**src/rtl/instr_fetch_ctrl.sv**
```systemverilog
// instr_fetch_ctrl: owns the instruction memory port, arbitrating between
// the boot loader (program write) and the fetch path, and registers the
// instruction/PC pair handed to decode.
//
// Ports:
//   clk, reset        clock; synchronous active-high reset
//   boot_req          loader asks for the memory (honoured in HALT only)
//   ld_valid/ld_ready loader write handshake; ld_addr/ld_data write word
//   ld_done           one-cycle pulse, loader finished
//   mem_addr/mem_we/mem_wdata  memory address, write enable, write data
//   mem_rdata         combinational read data for mem_addr
//   stall             decode back-pressure
//   br_taken/br_target redirect request and destination
//   if_instr/if_pc/if_valid    registered fetch bundle for decode
//   halted, busy_boot state flags (HALT, BOOT)
//
// Optional build macro FETCH_PERF_CNT_EN adds the saturating 16-bit
// counters perf_fetch and perf_stall.

module instr_fetch_ctrl #(
    parameter int              PC_W     = 8,
    parameter int              INSTR_W  = 16,
    parameter logic [PC_W-1:0] RESET_PC = '0,
    parameter logic [3:0]      HALT_OP  = 4'hF
) (
    input  logic               clk,
    input  logic               reset,
    input  logic               boot_req,
    input  logic               ld_valid,
    output logic               ld_ready,
    input  logic [PC_W-1:0]    ld_addr,
    input  logic [INSTR_W-1:0] ld_data,
    input  logic               ld_done,
    output logic [PC_W-1:0]    mem_addr,
    output logic               mem_we,
    output logic [INSTR_W-1:0] mem_wdata,
    input  logic [INSTR_W-1:0] mem_rdata,
    input  logic               stall,
    input  logic               br_taken,
    input  logic [PC_W-1:0]    br_target,
    output logic [INSTR_W-1:0] if_instr,
    output logic [PC_W-1:0]    if_pc,
    output logic               if_valid,
    output logic               halted,
    output logic               busy_boot
`ifdef FETCH_PERF_CNT_EN
    ,
    output logic [15:0]        perf_fetch,
    output logic [15:0]        perf_stall
`endif
);

    typedef enum logic [1:0] {
        ST_BOOT = 2'd0,
        ST_RUN  = 2'd1,
        ST_HALT = 2'd2
    } state_t;

    state_t          state;
    logic [PC_W-1:0] pc;
    logic            fetch_en;
    logic            is_halt_op;

    // A word is captured only when neither flushed by a redirect nor
    // held by decode back-pressure.
    assign fetch_en   = (state == ST_RUN) && !br_taken && !stall;
    assign is_halt_op = (mem_rdata[INSTR_W-1 -: 4] == HALT_OP);

    // The loader writes in the same cycle it presents a word. Reset
    // gates the write so a word in flight during reset is dropped.
    always_comb begin
        ld_ready  = 1'b0;
        mem_addr  = pc;
        mem_wdata = '0;
        mem_we    = 1'b0;
        if (state == ST_BOOT) begin
            ld_ready  = 1'b1;
            mem_addr  = ld_addr;
            mem_wdata = ld_data;
            mem_we    = ld_valid && !reset;
        end
    end

    always_ff @(posedge clk) begin
        if (reset) begin
            state     <= ST_BOOT;
            pc        <= RESET_PC;
            if_instr  <= '0;
            if_pc     <= '0;
            if_valid  <= 1'b0;
            halted    <= 1'b0;
            busy_boot <= 1'b1;
        end else begin
            unique case (state)
                ST_BOOT: begin
                    if_valid <= 1'b0;
                    if (ld_done) begin
                        state     <= ST_RUN;
                        pc        <= RESET_PC;
                        busy_boot <= 1'b0;
                    end
                end
                ST_RUN: begin
                    if (br_taken) begin
                        pc       <= br_target;
                        if_valid <= 1'b0;
                    end else if (fetch_en) begin
                        if_instr <= mem_rdata;
                        if_pc    <= pc;
                        if_valid <= 1'b1;
                        // The halt word is delivered; pc stays on it.
                        if (is_halt_op) begin
                            state  <= ST_HALT;
                            halted <= 1'b1;
                        end else begin
                            pc <= pc + PC_W'(1);
                        end
                    end
                end
                ST_HALT: begin
                    if (boot_req) begin
                        state     <= ST_BOOT;
                        halted    <= 1'b0;
                        busy_boot <= 1'b1;
                        if_valid  <= 1'b0;
                    end else if (!stall) begin
                        if_valid <= 1'b0;
                    end
                end
                default: begin
                    state     <= ST_BOOT;
                    halted    <= 1'b0;
                    busy_boot <= 1'b1;
                    if_valid  <= 1'b0;
                end
            endcase
        end
    end

`ifdef FETCH_PERF_CNT_EN
    logic boot_entry;
    assign boot_entry = (state == ST_HALT) && boot_req;

    always_ff @(posedge clk) begin
        if (reset || boot_entry) begin
            perf_fetch <= '0;
            perf_stall <= '0;
        end else begin
            if (fetch_en && perf_fetch != 16'hFFFF)
                perf_fetch <= perf_fetch + 16'd1;
            if (state == ST_RUN && stall &&
                perf_stall != 16'hFFFF)
                perf_stall <= perf_stall + 16'd1;
        end
    end
`endif

endmodule

```
**config.mk**
```make
export PLATFORM = asap7
export DESIGN_NAME = instr_fetch_ctrl
export DESIGN_NICKNAME = d
export VERILOG_FILES = /design/src/rtl/instr_fetch_ctrl.sv
export SDC_FILE = /design/constraint.sdc
export NUM_CORES = 1
export LEC_CHECK = 0
export ABC_AREA = 1
export BUFFER_PORTS_ARGS = -buffer_cell BUFx4_ASAP7_75t_R
export CAP_MARGIN = 10
export CORE_MARGIN = 0.75
export CORE_UTILIZATION = 53
export CORNER = TC
export DETAILED_ROUTE_END_ITERATION = 8
export PLACE_DENSITY = 0.87
export SLEW_MARGIN = 20
export SYNTH_ARGS = -nofsm -noshare
export SYNTH_HDL_FRONTEND = slang
export SYNTH_SLANG_ARGS = --single-unit
```
**constraint.sdc**
```tcl
# times in ps, capacitances in fF
create_clock -name clk -period 330 [get_ports clk]
set_input_delay 16.5 -clock clk [delete_from_list [all_inputs] [get_ports clk]]
set_output_delay 16.5 -clock clk [all_outputs]
set_load 5 [all_outputs]
```
After elaboration in Yosys (flattened, before gate mapping). Index checks and enable logic that the tools add are counted.

Mux-type cells: 28. Bitwise logic cells: 3. Add/subtract/negate cells: 1. Reductions and logical operators: 14. Equality and inequality tests: 11.

Operator list (count): 2-to-1 mux 8 bit (5); 2-to-1 mux 16 bit (1); one-hot mux 8 bit (2 select lines) (1); 2-to-1 mux 1 bit (12); 2-to-1 mux 2 bit (5); inequality test 2 bit, second input constant (5); AND reduction 5 bit (2); inequality test 3 bit, second input constant (3); adder 8 x 1 -> 8 bit, second input constant (1); one-hot mux 1 bit (3 select lines) (2); one-hot mux 2 bit (3 select lines) (1); AND reduction 3 bit (2); equality test 4 bit, second input constant (1); AND reduction 4 bit (1); logical AND 1 bit (3); zero test 1 bit (3); inverter 1 bit (3); equality test 2 x 1 -> 1 bit, second input constant (1); equality test 2 bit, second input constant (1); zero test 2 bit (1); one-hot mux 1 bit (2 select lines) (1); AND reduction 2 bit (1); nonzero test 2 bit (1).

Output and inout bits: 53. Bits in registers: 37. Bits of input ports: 55. Logic and storage cells: 64.

Longest topological paths before layout. Gate-level depths: netlist of run 1.

Word-level depth: 6. Gate-level depth with buffers: 7. Depth with buffers taken out: 7.

Least setup slack after synthesis of run 1. Ideal clock, no wire load.

Path type: reg-to-output. Start: reg state[1]. End: out mem_we. Required time: 313.5 ps. Stages on the path, launching flop included: 6. Arrival: 212.3 ps. Path buffers: 3. Setup slack: 101.2 ps. Cell sequence: DFFHQNx1 -> BUFx3 -> AND2x2 -> BUFx6f -> BUFx6f -> AND3x1.

Word-level cells in the longest chain between the ends: 2.

RTL lines: start, declared (RTL line 59) `state_t state;`; start signal, assigned (RTL line 86) `state <= ST_BOOT;`; start signal, assigned (RTL line 98) `state <= ST_RUN;`; start signal, assigned (RTL line 113) `state <= ST_HALT;`; zero test 2 bit (RTL line 76) `if (state == ST_BOOT) begin`; 2-to-1 mux 1 bit (RTL line 76); end, declared (RTL line 35) `output logic mem_we,`.

Every way passes these cells.

Worst setup path after layout of run 1.
Start: reg state[0]. End: out mem_addr[0].

Word-level cells in the longest chain between the ends: 2.

RTL lines: zero test 2 bit (RTL line 76); 2-to-1 mux 8 bit (RTL line 76); end, declared (RTL line 34) `output logic [PC_W-1:0] mem_addr,`.

Every way passes these cells.

==> results.tsv, run 1 <==
stage	metric	value	unit
sta	rsz0062_at_grt	false	
run	cap_violations	0	
routing	wl_m3	303	µm
global_routing	grt_usage	9.82	%
power	p_leak	42.1	nW
power	vdd_drop_max	0.00199	V
worst_hold_path	hold_depth	3	
setup_path	critPathArrivalTime	293	ps
synth	syn_area	31.5	µm²
sta	final_period_minus_worst_setup_slack	309	ps
sta	finalHoldViolCount	0	
routing	wire_per_inst	1.60	µm
setup_path	end_kind	output pin	
power	powerDensity	7440	nW/µm²
layout	antenna_cells	0	
floorplanning	dieArea	84.7	µm²
synth	synth.distinct_cells	25	
cts	cts_buffers	5	
layout	drive_gt1_share	50.8	%
sta	slew_viol_final	0	
routing	wl_m4	68	µm
sta	fin_crit_sh	93.7	%
routing	ant_nets	0	
power	total_power	0.000322	W
placed_design	place.gp.congestion	0.529	
setup_path	worstPathRequired	314	ps
layout	nets	420	
floorplanning	io_pins	108	
cts	postCtsSetupBuffers	0	
routing	vias	2589	
synth	avgSynthCellArea	0.120	µm²
sta	final.setup.tns	0	ps
outcome	status	completed	
global_routing	grt_overflow	0	
floorplanning	placementRows	28	
synth	seq_area_frac_synth	34.3	%
cts	cts_buffer_depth	2	
synth	ys_warn_count	1	
routing	via_per_inst	6.16	
setup_path	crit_fanout	19	
floorplanning	chipHeight	9.20	µm
synth	ys_ff_latch	37	
setup_path	r2r.worst_path.cells	6	
routing	firstDrtPassIters	2	
sta	finClkSkew	4.83	ps
cts	cts_tree	built	
setup_path	worstSetupPathType	reg2out	
layout	synthToLayoutAreaGrowth	37.6	%
synth	syn-instance-count	263	
placed_design	portBuffers	107	
routing	wl	672	µm
routing	drc_errors	0	
floorplanning	core	58.0	µm²
cts	root_buffer	BUFx2	
sta	tightest_slew	186	ps
setup_path	worstSetupStartpointType	flip-flop	
sta	clock.fmax	3230	MHz
cts	h-tree-depth	2	
sta	relSlewSlack	41.8	%
cts	insertion_delay	51	ps
global_routing	grt_pass1_vias	2457	
worst_hold_path	hp-class	in2reg	
global_routing	grt_max_degree	29	
routing	m2_length	246	µm
synth	synthesis.nets	318	
floorplanning	initial_core_util	54.3	%
routing	first_iter_violations	47	
sta	finalSetupViolations	0	
cts	path_clk_slew	32	ps
floorplanning	die_width	9.20	µm
cts	cts.sinks	37	
placed_design	dp_hpwl	545	µm
global_routing	grt_pass1_wl	1.09	mm
cell usage after synthesis:
library cell	instances	area [µm²]
XOR2x2	1	0.160
AND2x4	1	0.146
BUFx2	8	0.583
AND3x1	18	1.57
INVx1	38	1.66
NOR2x1	21	1.84
NOR2x2	3	0.437
OR2x2	1	0.0875
NAND2x1	18	1.57
BUFx6f	6	0.875
AND2x2	6	0.525
NAND2x2	1	0.146
OA21x2	50	5.10
DFFHQNx1	37	10.8
OAI21x1	8	0.933
BUFx4f	1	0.117
AO221x1	1	0.146
AO21x1	16	1.40
BUFx3	1	0.0875
OA211x2	1	0.117
AOI21x1	16	1.87
AOI211x1	3	0.525
INVx4	2	0.175
INVx2	2	0.117
NOR3x1	3	0.481
per-layer routing:
metal	vias up	global-route usage, %	share of wire (%)
M1	1054	-	-
M2	1273	21.3	37
M3	181	18.3	45
M4	81	3.28	10
M5	0	5.34	8.2
M6	0	0	0
M7	-	0	0
layout by cell type (no fill, tap or decap):
cell type  netlist  routed
OA21x2          50      50
NOR2x1          21      21
INVx2            2       2
XOR2x2           1       1
NAND2x2          1       1
INVx4            2       2
OR2x2            1       1
INVx1           38      38
BUFx10           0       1
AO221x1          1       1
NAND2x1         18      18
BUFx2            8       7
AOI21x1         16      16
OAI21x1          8       8
OA211x2          1       1
AND2x2           6       5
BUFx4            0     107
BUFx3            1       2
AND3x1          18      18
NOR2x2           3       3
DFFHQNx1        37      37
AOI211x1         3       3
AO21x1          16      16
AND2x4           1       2
NOR3x1           3       3
what timing repair did:
| item | 4_1_cts | 5_1_grt |
|---|---|---|
| endpoints found under the hold margin | 7 | 0 |
| endpoints found under the setup margin | 8 | 0 |
| hold buffers | 2 | 0 |
| gates resized for setup | 1 | 0 |
worst paths after layout:
| check | from | to | slack [ps] |
|---|---|---|---|
| setup reg to reg | state[1] | if_instr[0] | 50 |
| setup / recovery | state[0] | mem_addr[0] | 21 |
| hold reg to reg | pc[1] | if_pc[1] | 60 |
| hold / removal | reset | pc[5] | 4 |
where the power goes:
group	total (W)	internal (W)	switching, W
Clock	0.0000692	0.0000282	0.0000410
Sequential	0.000143	0.000140	0.00000353
Combinational	0.000110	0.0000547	0.0000552
Total	0.000322	0.000223	0.0000997
metrics by stage:
stage | area [µm²] | std cells | hold slack [ps] | util (%) | setup WS, ps
3_5_place_dp | 42.5 | 412 | 49.1 | 73.4 | 57.7
3_3_place_gp | 42.5 | 412 | 49.3 | 73.4 | 61.5
2_1_floorplan | 31.5 | 263 | 28.7 | - | 101
6_report | 43.3 | 420 | 4.34 | 74.7 | 20.7
4_1_cts | 43.3 | 420 | 3.74 | 74.7 | 19.4
5_1_grt | 43.3 | 420 | 1.26 | 74.7 | 7.53
worst max-delay path: stages, from the launching register on:
cell      delay [ps]
DFFHQNx1          78
BUFx3             43
AND2x4            41
NOR2x1            18
AO21x1            25
BUFx4             31
sequential cells by signal, indices dropped and copies added (netlist names):
name / flops
if_instr: 16
halted: 1
if_pc: 8
pc: 8
if_valid: 1
busy_boot: 1
state: 2
layout make-up:
type,count,area [µm²]
sequential,37,10.8
clock buffer,6,0.569
inverter,42,1.95
multi-input combinational,168,17.1
tap,56,1.63
timing repair buffer,111,11.2
fill,316,14.7
kinds of logic after synthesis:
kind of cell	after synthesis	share of synthesized area, %
AO/OA/AOI/OAI	95	32.1
AND/OR/NAND/NOR	72	21.6
buffers and inverters	58	11.5
flip-flops	37	34.3
XOR/XNOR	1	0.510
Note: power is estimated with default switching activity, not from simulation.
==> inputs of run 2 (changes only) <==
Settings changed: ABC_AREA 1 to unset, CORE_UTILIZATION 53 to 54, CTS_BUF_LIST set to BUFx8_ASAP7_75t_R, PLACE_DENSITY 0.87 to 0.89.
==> run 2 against run 1 <==
Against the previous run: clock power up 62%; final area is 1.5% lower; non-clock buffer count increased by 3; register-to-register slack better by 33 ps; final cell count decreased by 3.3%.
==> results.tsv, run 2 <==
stage	metric	value	unit
outcome	status	completed	
layout	drive_gt1_share	49.1	%
power	power_frac_clock	31.8	%
layout	final_common_cell	BUFx4	
routing	firstDrtPassIters	3	
placed_design	dp_hpwl	517	µm
cts	cts_tree	built	
power	intPower	0.000254	W
sta	finalSetupViolations	0	
setup_path	cp_top_family	simple AND/OR/NAND/NOR gates	
setup_path	cp_slowest_cell	DFFHQNx1	
layout	antenna_cells	0	
global_routing	use_m4	5.16	%
routing	vias	2631	
layout	fin_cells	406	
synth	syn_area	30.5	µm²
layout	largest_register_ffs	16	
floorplanning	io_pins	108	
placed_design	portBuffers	107	
worst_hold_path	hp-class	in2reg	
layout	reg_top3	if_instr (16), if_pc (8), pc (8)	
sta	final_period_minus_worst_setup_slack	281	ps
floorplanning	chipHeight	9.02	µm
setup_path	crit_fanout	18	
global_routing	grt_usage	10.3	%
synth	ys_ff_latch	37	
routing	first_iter_violations	67	
global_routing	grt_overflow	0	
cts	cts_buffers	5	
synth	synth_flop_cell	DFFHQNx1	
setup_path	worstSetupPathType	reg2out	
layout	design_area	42.6	µm²
power	p_sw	0.0000997	W
cts	h-tree-depth	2	
layout	largest_register	if_instr	
sta	slew_viol_final	0	
setup_path	crit_start	state[0]	
setup_path	worstSetupStartpointType	flip-flop	
sta	rsz0062_at_grt	false	
global_routing	grt_util_m2	21.5	%
global_routing	busiest_layer	M2	
synth	syn-instance-count	254	
sta	final.setup.tns	0	ps
setup_path	path_cells	AND2x2 -> NOR2x1 -> AO21x1 -> BUFx4	
cts	root_buffer	BUFx8	
layout	nets	406	
worst_hold_path	hold_start	boot_req	
power	pwr-share-comb	27.0	%
run	cap_violations	0	
synth	synth_top_area_share	35.3	%
sta	tightest_slew	85.4	ps
sta	fin_crit_sh	85.0	%
synth	synth.largest_area_cell	DFFHQNx1	
synth	avgSynthCellArea	0.120	µm²
floorplanning	die_width	9.02	µm
power	seqPwrFrac	41.3	%
routing	drc_errors	0	
synth	seq_area_frac_synth	35.3	%
cts	path_clk_slew	16	ps
floorplanning	placementRows	27	
routing	wl_m4	90	µm
synth	synth.most_common_cell	DFFHQNx1	
synth	synthTopCellsByCount	DFFHQNx1 (37), INVx1 (36), OA211x2 (26), AND3x1 (23), NAND2x1 (21)	
floorplanning	core	54.7	µm²
sta	finalHoldViolCount	0	
placed_design	post_dp_cell_area	41.4	µm²
setup_path	critPathArrivalTime	264	ps
placed_design	place.gp.congestion	0.533	
routing	ant_nets	0	
layout	final_cell_mix	BUFx4 (107), DFFHQNx1 (37), INVx1 (36), OA211x2 (26), AND3x1 (23)	
routing	via_per_inst	6.48	
global_routing	grtUsagem3	20.1	%
floorplanning	initial_core_util	55.8	%
synth	synth_area_leaders	DFFHQNx1 (35%), OA211x2 (9.9%), AND3x1 (6.6%)	
placed_design	dp_cells	397	
power	vdd_drop_max	0.00263	V
setup_path	worstPathRequired	314	ps
setup_path	cp_slowest_stage_delay	72	ps
power	p_leak	42.4	nW
cts	cts_buffer_depth	2	
routing	wl	661	µm
cts	cts-resized-gates	0	
cts	postCtsSetupBuffers	0	
synth	synthesis.nets	309	
power	swShare	28.2	%
power	powerDensity	8300	nW/µm²
setup_path	cp_num_buf_inv	1	
synth	ys_warn_count	1	
setup_path	r2r_start	pc[2]	
layout	synthToLayoutAreaGrowth	39.6	%
sta	relSlewSlack	73.3	%
sta	clock.fmax	3560	MHz
global_routing	grt_pass1_vias	2610	
routing	wl_m3	312	µm
cts	cts.sinks	37	
global_routing	grt_pass1_wl	1.07	mm
synth	synth.distinct_cells	28	
cts	ctsHoldBuffers	1	
synth	ys_async_sr_fraction	0	%
routing	m2_length	230	µm
setup_path	end_kind	output pin	
global_routing	grt_max_degree	32	
routing	wire_per_inst	1.63	µm
floorplanning	dieArea	81.4	µm²
sta	finClkSkew	2.28	ps
cts	insertion_delay	47	ps
run 2: cell count changes after synthesis, moves of 4 or more:
cell     previous run  this run
AND3x1             18        23
AOI21x1            16         5
NOR2x1             21        13
OR3x1               0         6
OA21x2             50         5
OAI21x1             8         4
OR2x2               1        13
OA211x2             1        26
BUFx2               8        15
AO32x1              0         6
run 2: worst paths after layout:
| kind | endpoint | slack [ps] | depth (start not counted) |
|---|---|---|---|
| worst max register to register | pc[6] | 82 | 4 |
| worst min-delay path | halted | 2 | 3 |
| worst max-delay path | mem_addr[1] | 49 | 4 |
| worst min register to register | halted | 67 | 2 |
run 2: metal layers:
metal	part of all wire, %	vias to the layer above
M1	-	1056
M2	35	1341
M3	47	184
M4	14	50
M5	4.2	0
M6	0	0
M7	0	-
run 2: power by group through the flow:
stage | registers (W) | logic [W] | clock network (W)
after global placement | 0.000150 | 0.0000945 | 0
final | 0.000146 | 0.0000954 | 0.000112
after detailed placement | 0.000150 | 0.0000954 | 0
after floorplan | 0.000148 | 0.0000601 | 0
after CTS | 0.000146 | 0.0000958 | 0.000113
after global routing | 0.000146 | 0.0000988 | 0.000118
run 2: layout make-up:
cell class                      count  area, µm²
Tap cell                           54       1.57
Clock buffer                        6       1.05
Fill cell                         292       12.1
Multi-Input combinational cell    156       15.9
Inverter                           37       1.63
Sequential cell                    37       10.8
Timing Repair Buffer              114       11.5
Clock inverter                      2      0.160
run 2: metrics by stage:
step | utilization, % | power [W] | hold WS [ps] | worst slack (ps)
2_1_floorplan | - | 0.000208 | 29.3 | 93.0
3_3_place_gp | 75.6 | 0.000245 | 43.9 | 86.8
3_5_place_dp | 75.6 | 0.000246 | 43.7 | 83.3
4_1_cts | 77.9 | 0.000355 | 1.64 | 52.2
5_1_grt | 77.9 | 0.000363 | 2.11 | 42.2
6_report | 77.9 | 0.000354 | 1.70 | 49.5
run 2: cell families after synthesis:
group           count (synthesis)  share of synthesized area (%)
buf+inv                        61                           12.6
flops                          37                           35.3
compound gates                 68                           25.9
xor+xnor                        1                          0.525
simple gates                   87                           25.7
run 2: worst register-to-register path, stage by stage (launching register included):
cell,delay (ps)
DFFHQNx1,84
OR5x1,71
OR4x1,42
OA21x2,18
AO32x1,29
==> inputs of run 3 (changes only) <==
Settings changed: CORE_ASPECT_RATIO set to 0.9, CTS_CLUSTER_SIZE set to 14, PLACE_DENSITY 0.89 to 0.95.
==> run 3 against run 2 <==
Against the previous run: via count is essentially flat; maximum frequency grew 1.3%; clock-buffer cell count shrank 1; sequential cell count is the same; largest cell class unchanged; total power shrank 1.5%; critical endpoint is now mem_addr[7]; first-iteration DRC count shrank 12%; final area shrank 0.31%; sequential share of layout area grew 0.078 points; register-to-register slack lost 2 ps; worst hold slack lost 0.22 ps; largest power group unchanged; worst setup slack gained 3.5 ps.
==> results.tsv, run 3 (synthesized netlist as in run 2, its figures left out) <==
stage	metric	value	unit
outcome	status	completed	
setup_path	worstSetupStartpointType	flip-flop	
sta	finalHoldViolCount	0	
global_routing	grt_pass1_vias	2521	
sta	final_period_minus_worst_setup_slack	277	ps
layout	fin_cells	404	
cts	h-tree-depth	2	
setup_path	worstPathRequired	314	ps
cts	path_clk_slew	16	ps
floorplanning	dieArea	81.4	µm²
routing	wire_per_inst	1.64	µm
setup_path	cp_top_family	simple AND/OR/NAND/NOR gates	
sta	tightest_slew	84.5	ps
floorplanning	io_pins	108	
setup_path	path_cells	AND2x2 -> NOR2x1 -> AO21x1 -> BUFx4	
power	powerDensity	8200	nW/µm²
floorplanning	chipHeight	8.63	µm
cts	cts.sinks	37	
routing	via_per_inst	6.51	
routing	firstDrtPassIters	3	
routing	ant_nets	0	
routing	wl_m4	106	µm
placed_design	portBuffers	107	
layout	synthToLayoutAreaGrowth	39.2	%
sta	fin_crit_sh	84.0	%
run	cap_violations	0	
layout	largest_register	if_instr	
placed_design	dp_cells	395	
global_routing	grt_max_degree	32	
layout	final_common_cell	BUFx4	
layout	reg_top3	if_instr (16), if_pc (8), pc (8)	
setup_path	cp_num_buf_inv	1	
sta	rsz0062_at_grt	false	
setup_path	critPathArrivalTime	261	ps
cts	cts-resized-gates	0	
cts	insertion_delay	47	ps
layout	final_cell_mix	BUFx4 (107), DFFHQNx1 (37), INVx1 (36), OA211x2 (26), AND3x1 (23)	
setup_path	end_kind	output pin	
layout	drive_gt1_share	49.1	%
routing	vias	2630	
power	p_leak	42.3	nW
routing	drc_errors	0	
routing	first_iter_violations	59	
sta	clock.fmax	3610	MHz
floorplanning	initial_core_util	55.2	%
cts	postCtsSetupBuffers	0	
floorplanning	placementRows	26	
sta	hold_slack	1.48	ps
layout	largest_register_ffs	16	
setup_path	crit_fanout	18	
setup_path	worstSetupPathType	reg2out	
cts	cts_buffer_depth	2	
sta	finalSetupViolations	0	
cts	cts_buffers	5	
global_routing	grt_usage	10.1	%
global_routing	grt_overflow	0	
cts	cts_tree	built	
sta	relSlewSlack	73.6	%
setup_path	cp_slowest_stage_delay	72	ps
power	vdd_drop_max	0.00239	V
layout	nets	406	
layout	antenna_cells	0	
layout	n_fill_cell	299	
cts	ctsHoldBuffers	1	
floorplanning	die_width	9.43	µm
routing	wl_m3	289	µm
sta	final.setup.tns	0	ps
sta	slew_viol_final	0	
placed_design	dp_hpwl	522	µm
global_routing	grt_pass1_wl	1.07	mm
sta	finClkSkew	1.96	ps
setup_path	cp_slowest_cell	DFFHQNx1	
routing	wl	662	µm
cts	root_buffer	BUFx8	
worst_hold_path	hp-class	in2reg	
routing	m2_length	239	µm
floorplanning	core	55.3	µm²
placed_design	place.gp.congestion	0.530	
-- run 3: metrics by stage --
stage / utilization [%] / instance area (µm²) / setup slack (ps) / power (W)
final: 76.8 / 42.5 / 53.0 / 0.000349
after global routing: 76.8 / 42.5 / 44.9 / 0.000357
after CTS: 76.8 / 42.5 / 53.4 / 0.000350
after detailed placement: 74.6 / 41.3 / 85.4 / 0.000246
after global placement: 74.6 / 41.3 / 87.8 / 0.000245
after floorplan: - / 30.5 / 93.0 / 0.000208
-- run 3: final timing paths --
kind                                from          end  slack [ps]  depth (start not counted)
worst max-delay path            state[1]  mem_addr[7]          53                          4
worst min-delay path            boot_req       halted           1                          3
worst max register to register     pc[2]        pc[6]          80                          4
worst min register to register    halted       halted          66                          2
-- run 3: area by class of cell --
type	instances	area [µm²]	area share, %
flip-flops and latches	37	10.8	25.4
clock buffers	5	0.875	2.06
clock inverters	3	0.262	0.617
multi-input cells	156	15.9	37.4
well taps	52	1.52	3.57
repair buffers	114	11.5	27.1
inverters	37	1.63	3.84
-- run 3: routing by layer --
metal / up-vias / track usage, % / part of all wire [%]
M1: 1056 / - / -
M2: 1326 / 21.5 / 36
M3: 209 / 18.2 / 44
M4: 39 / 6.15 / 16
M5: 0 / 3.66 / 4.1
M6: 0 / 0 / 0
M7: - / 0 / 0
-- run 3: power by group --
group / internal [W] / switching, W / total [W]
logic: 0.0000489 / 0.0000465 / 0.0000954
clock network: 0.0000562 / 0.0000513 / 0.000108
registers: 0.000141 / 0.00000494 / 0.000146
total: 0.000246 / 0.000103 / 0.000349
-- run 3: worst reg2reg max path, delay by kind of cell, from the launching register on --
family          cells  stage delay, ps
flops               1              84
simple gates        2             113
compound gates      2              50
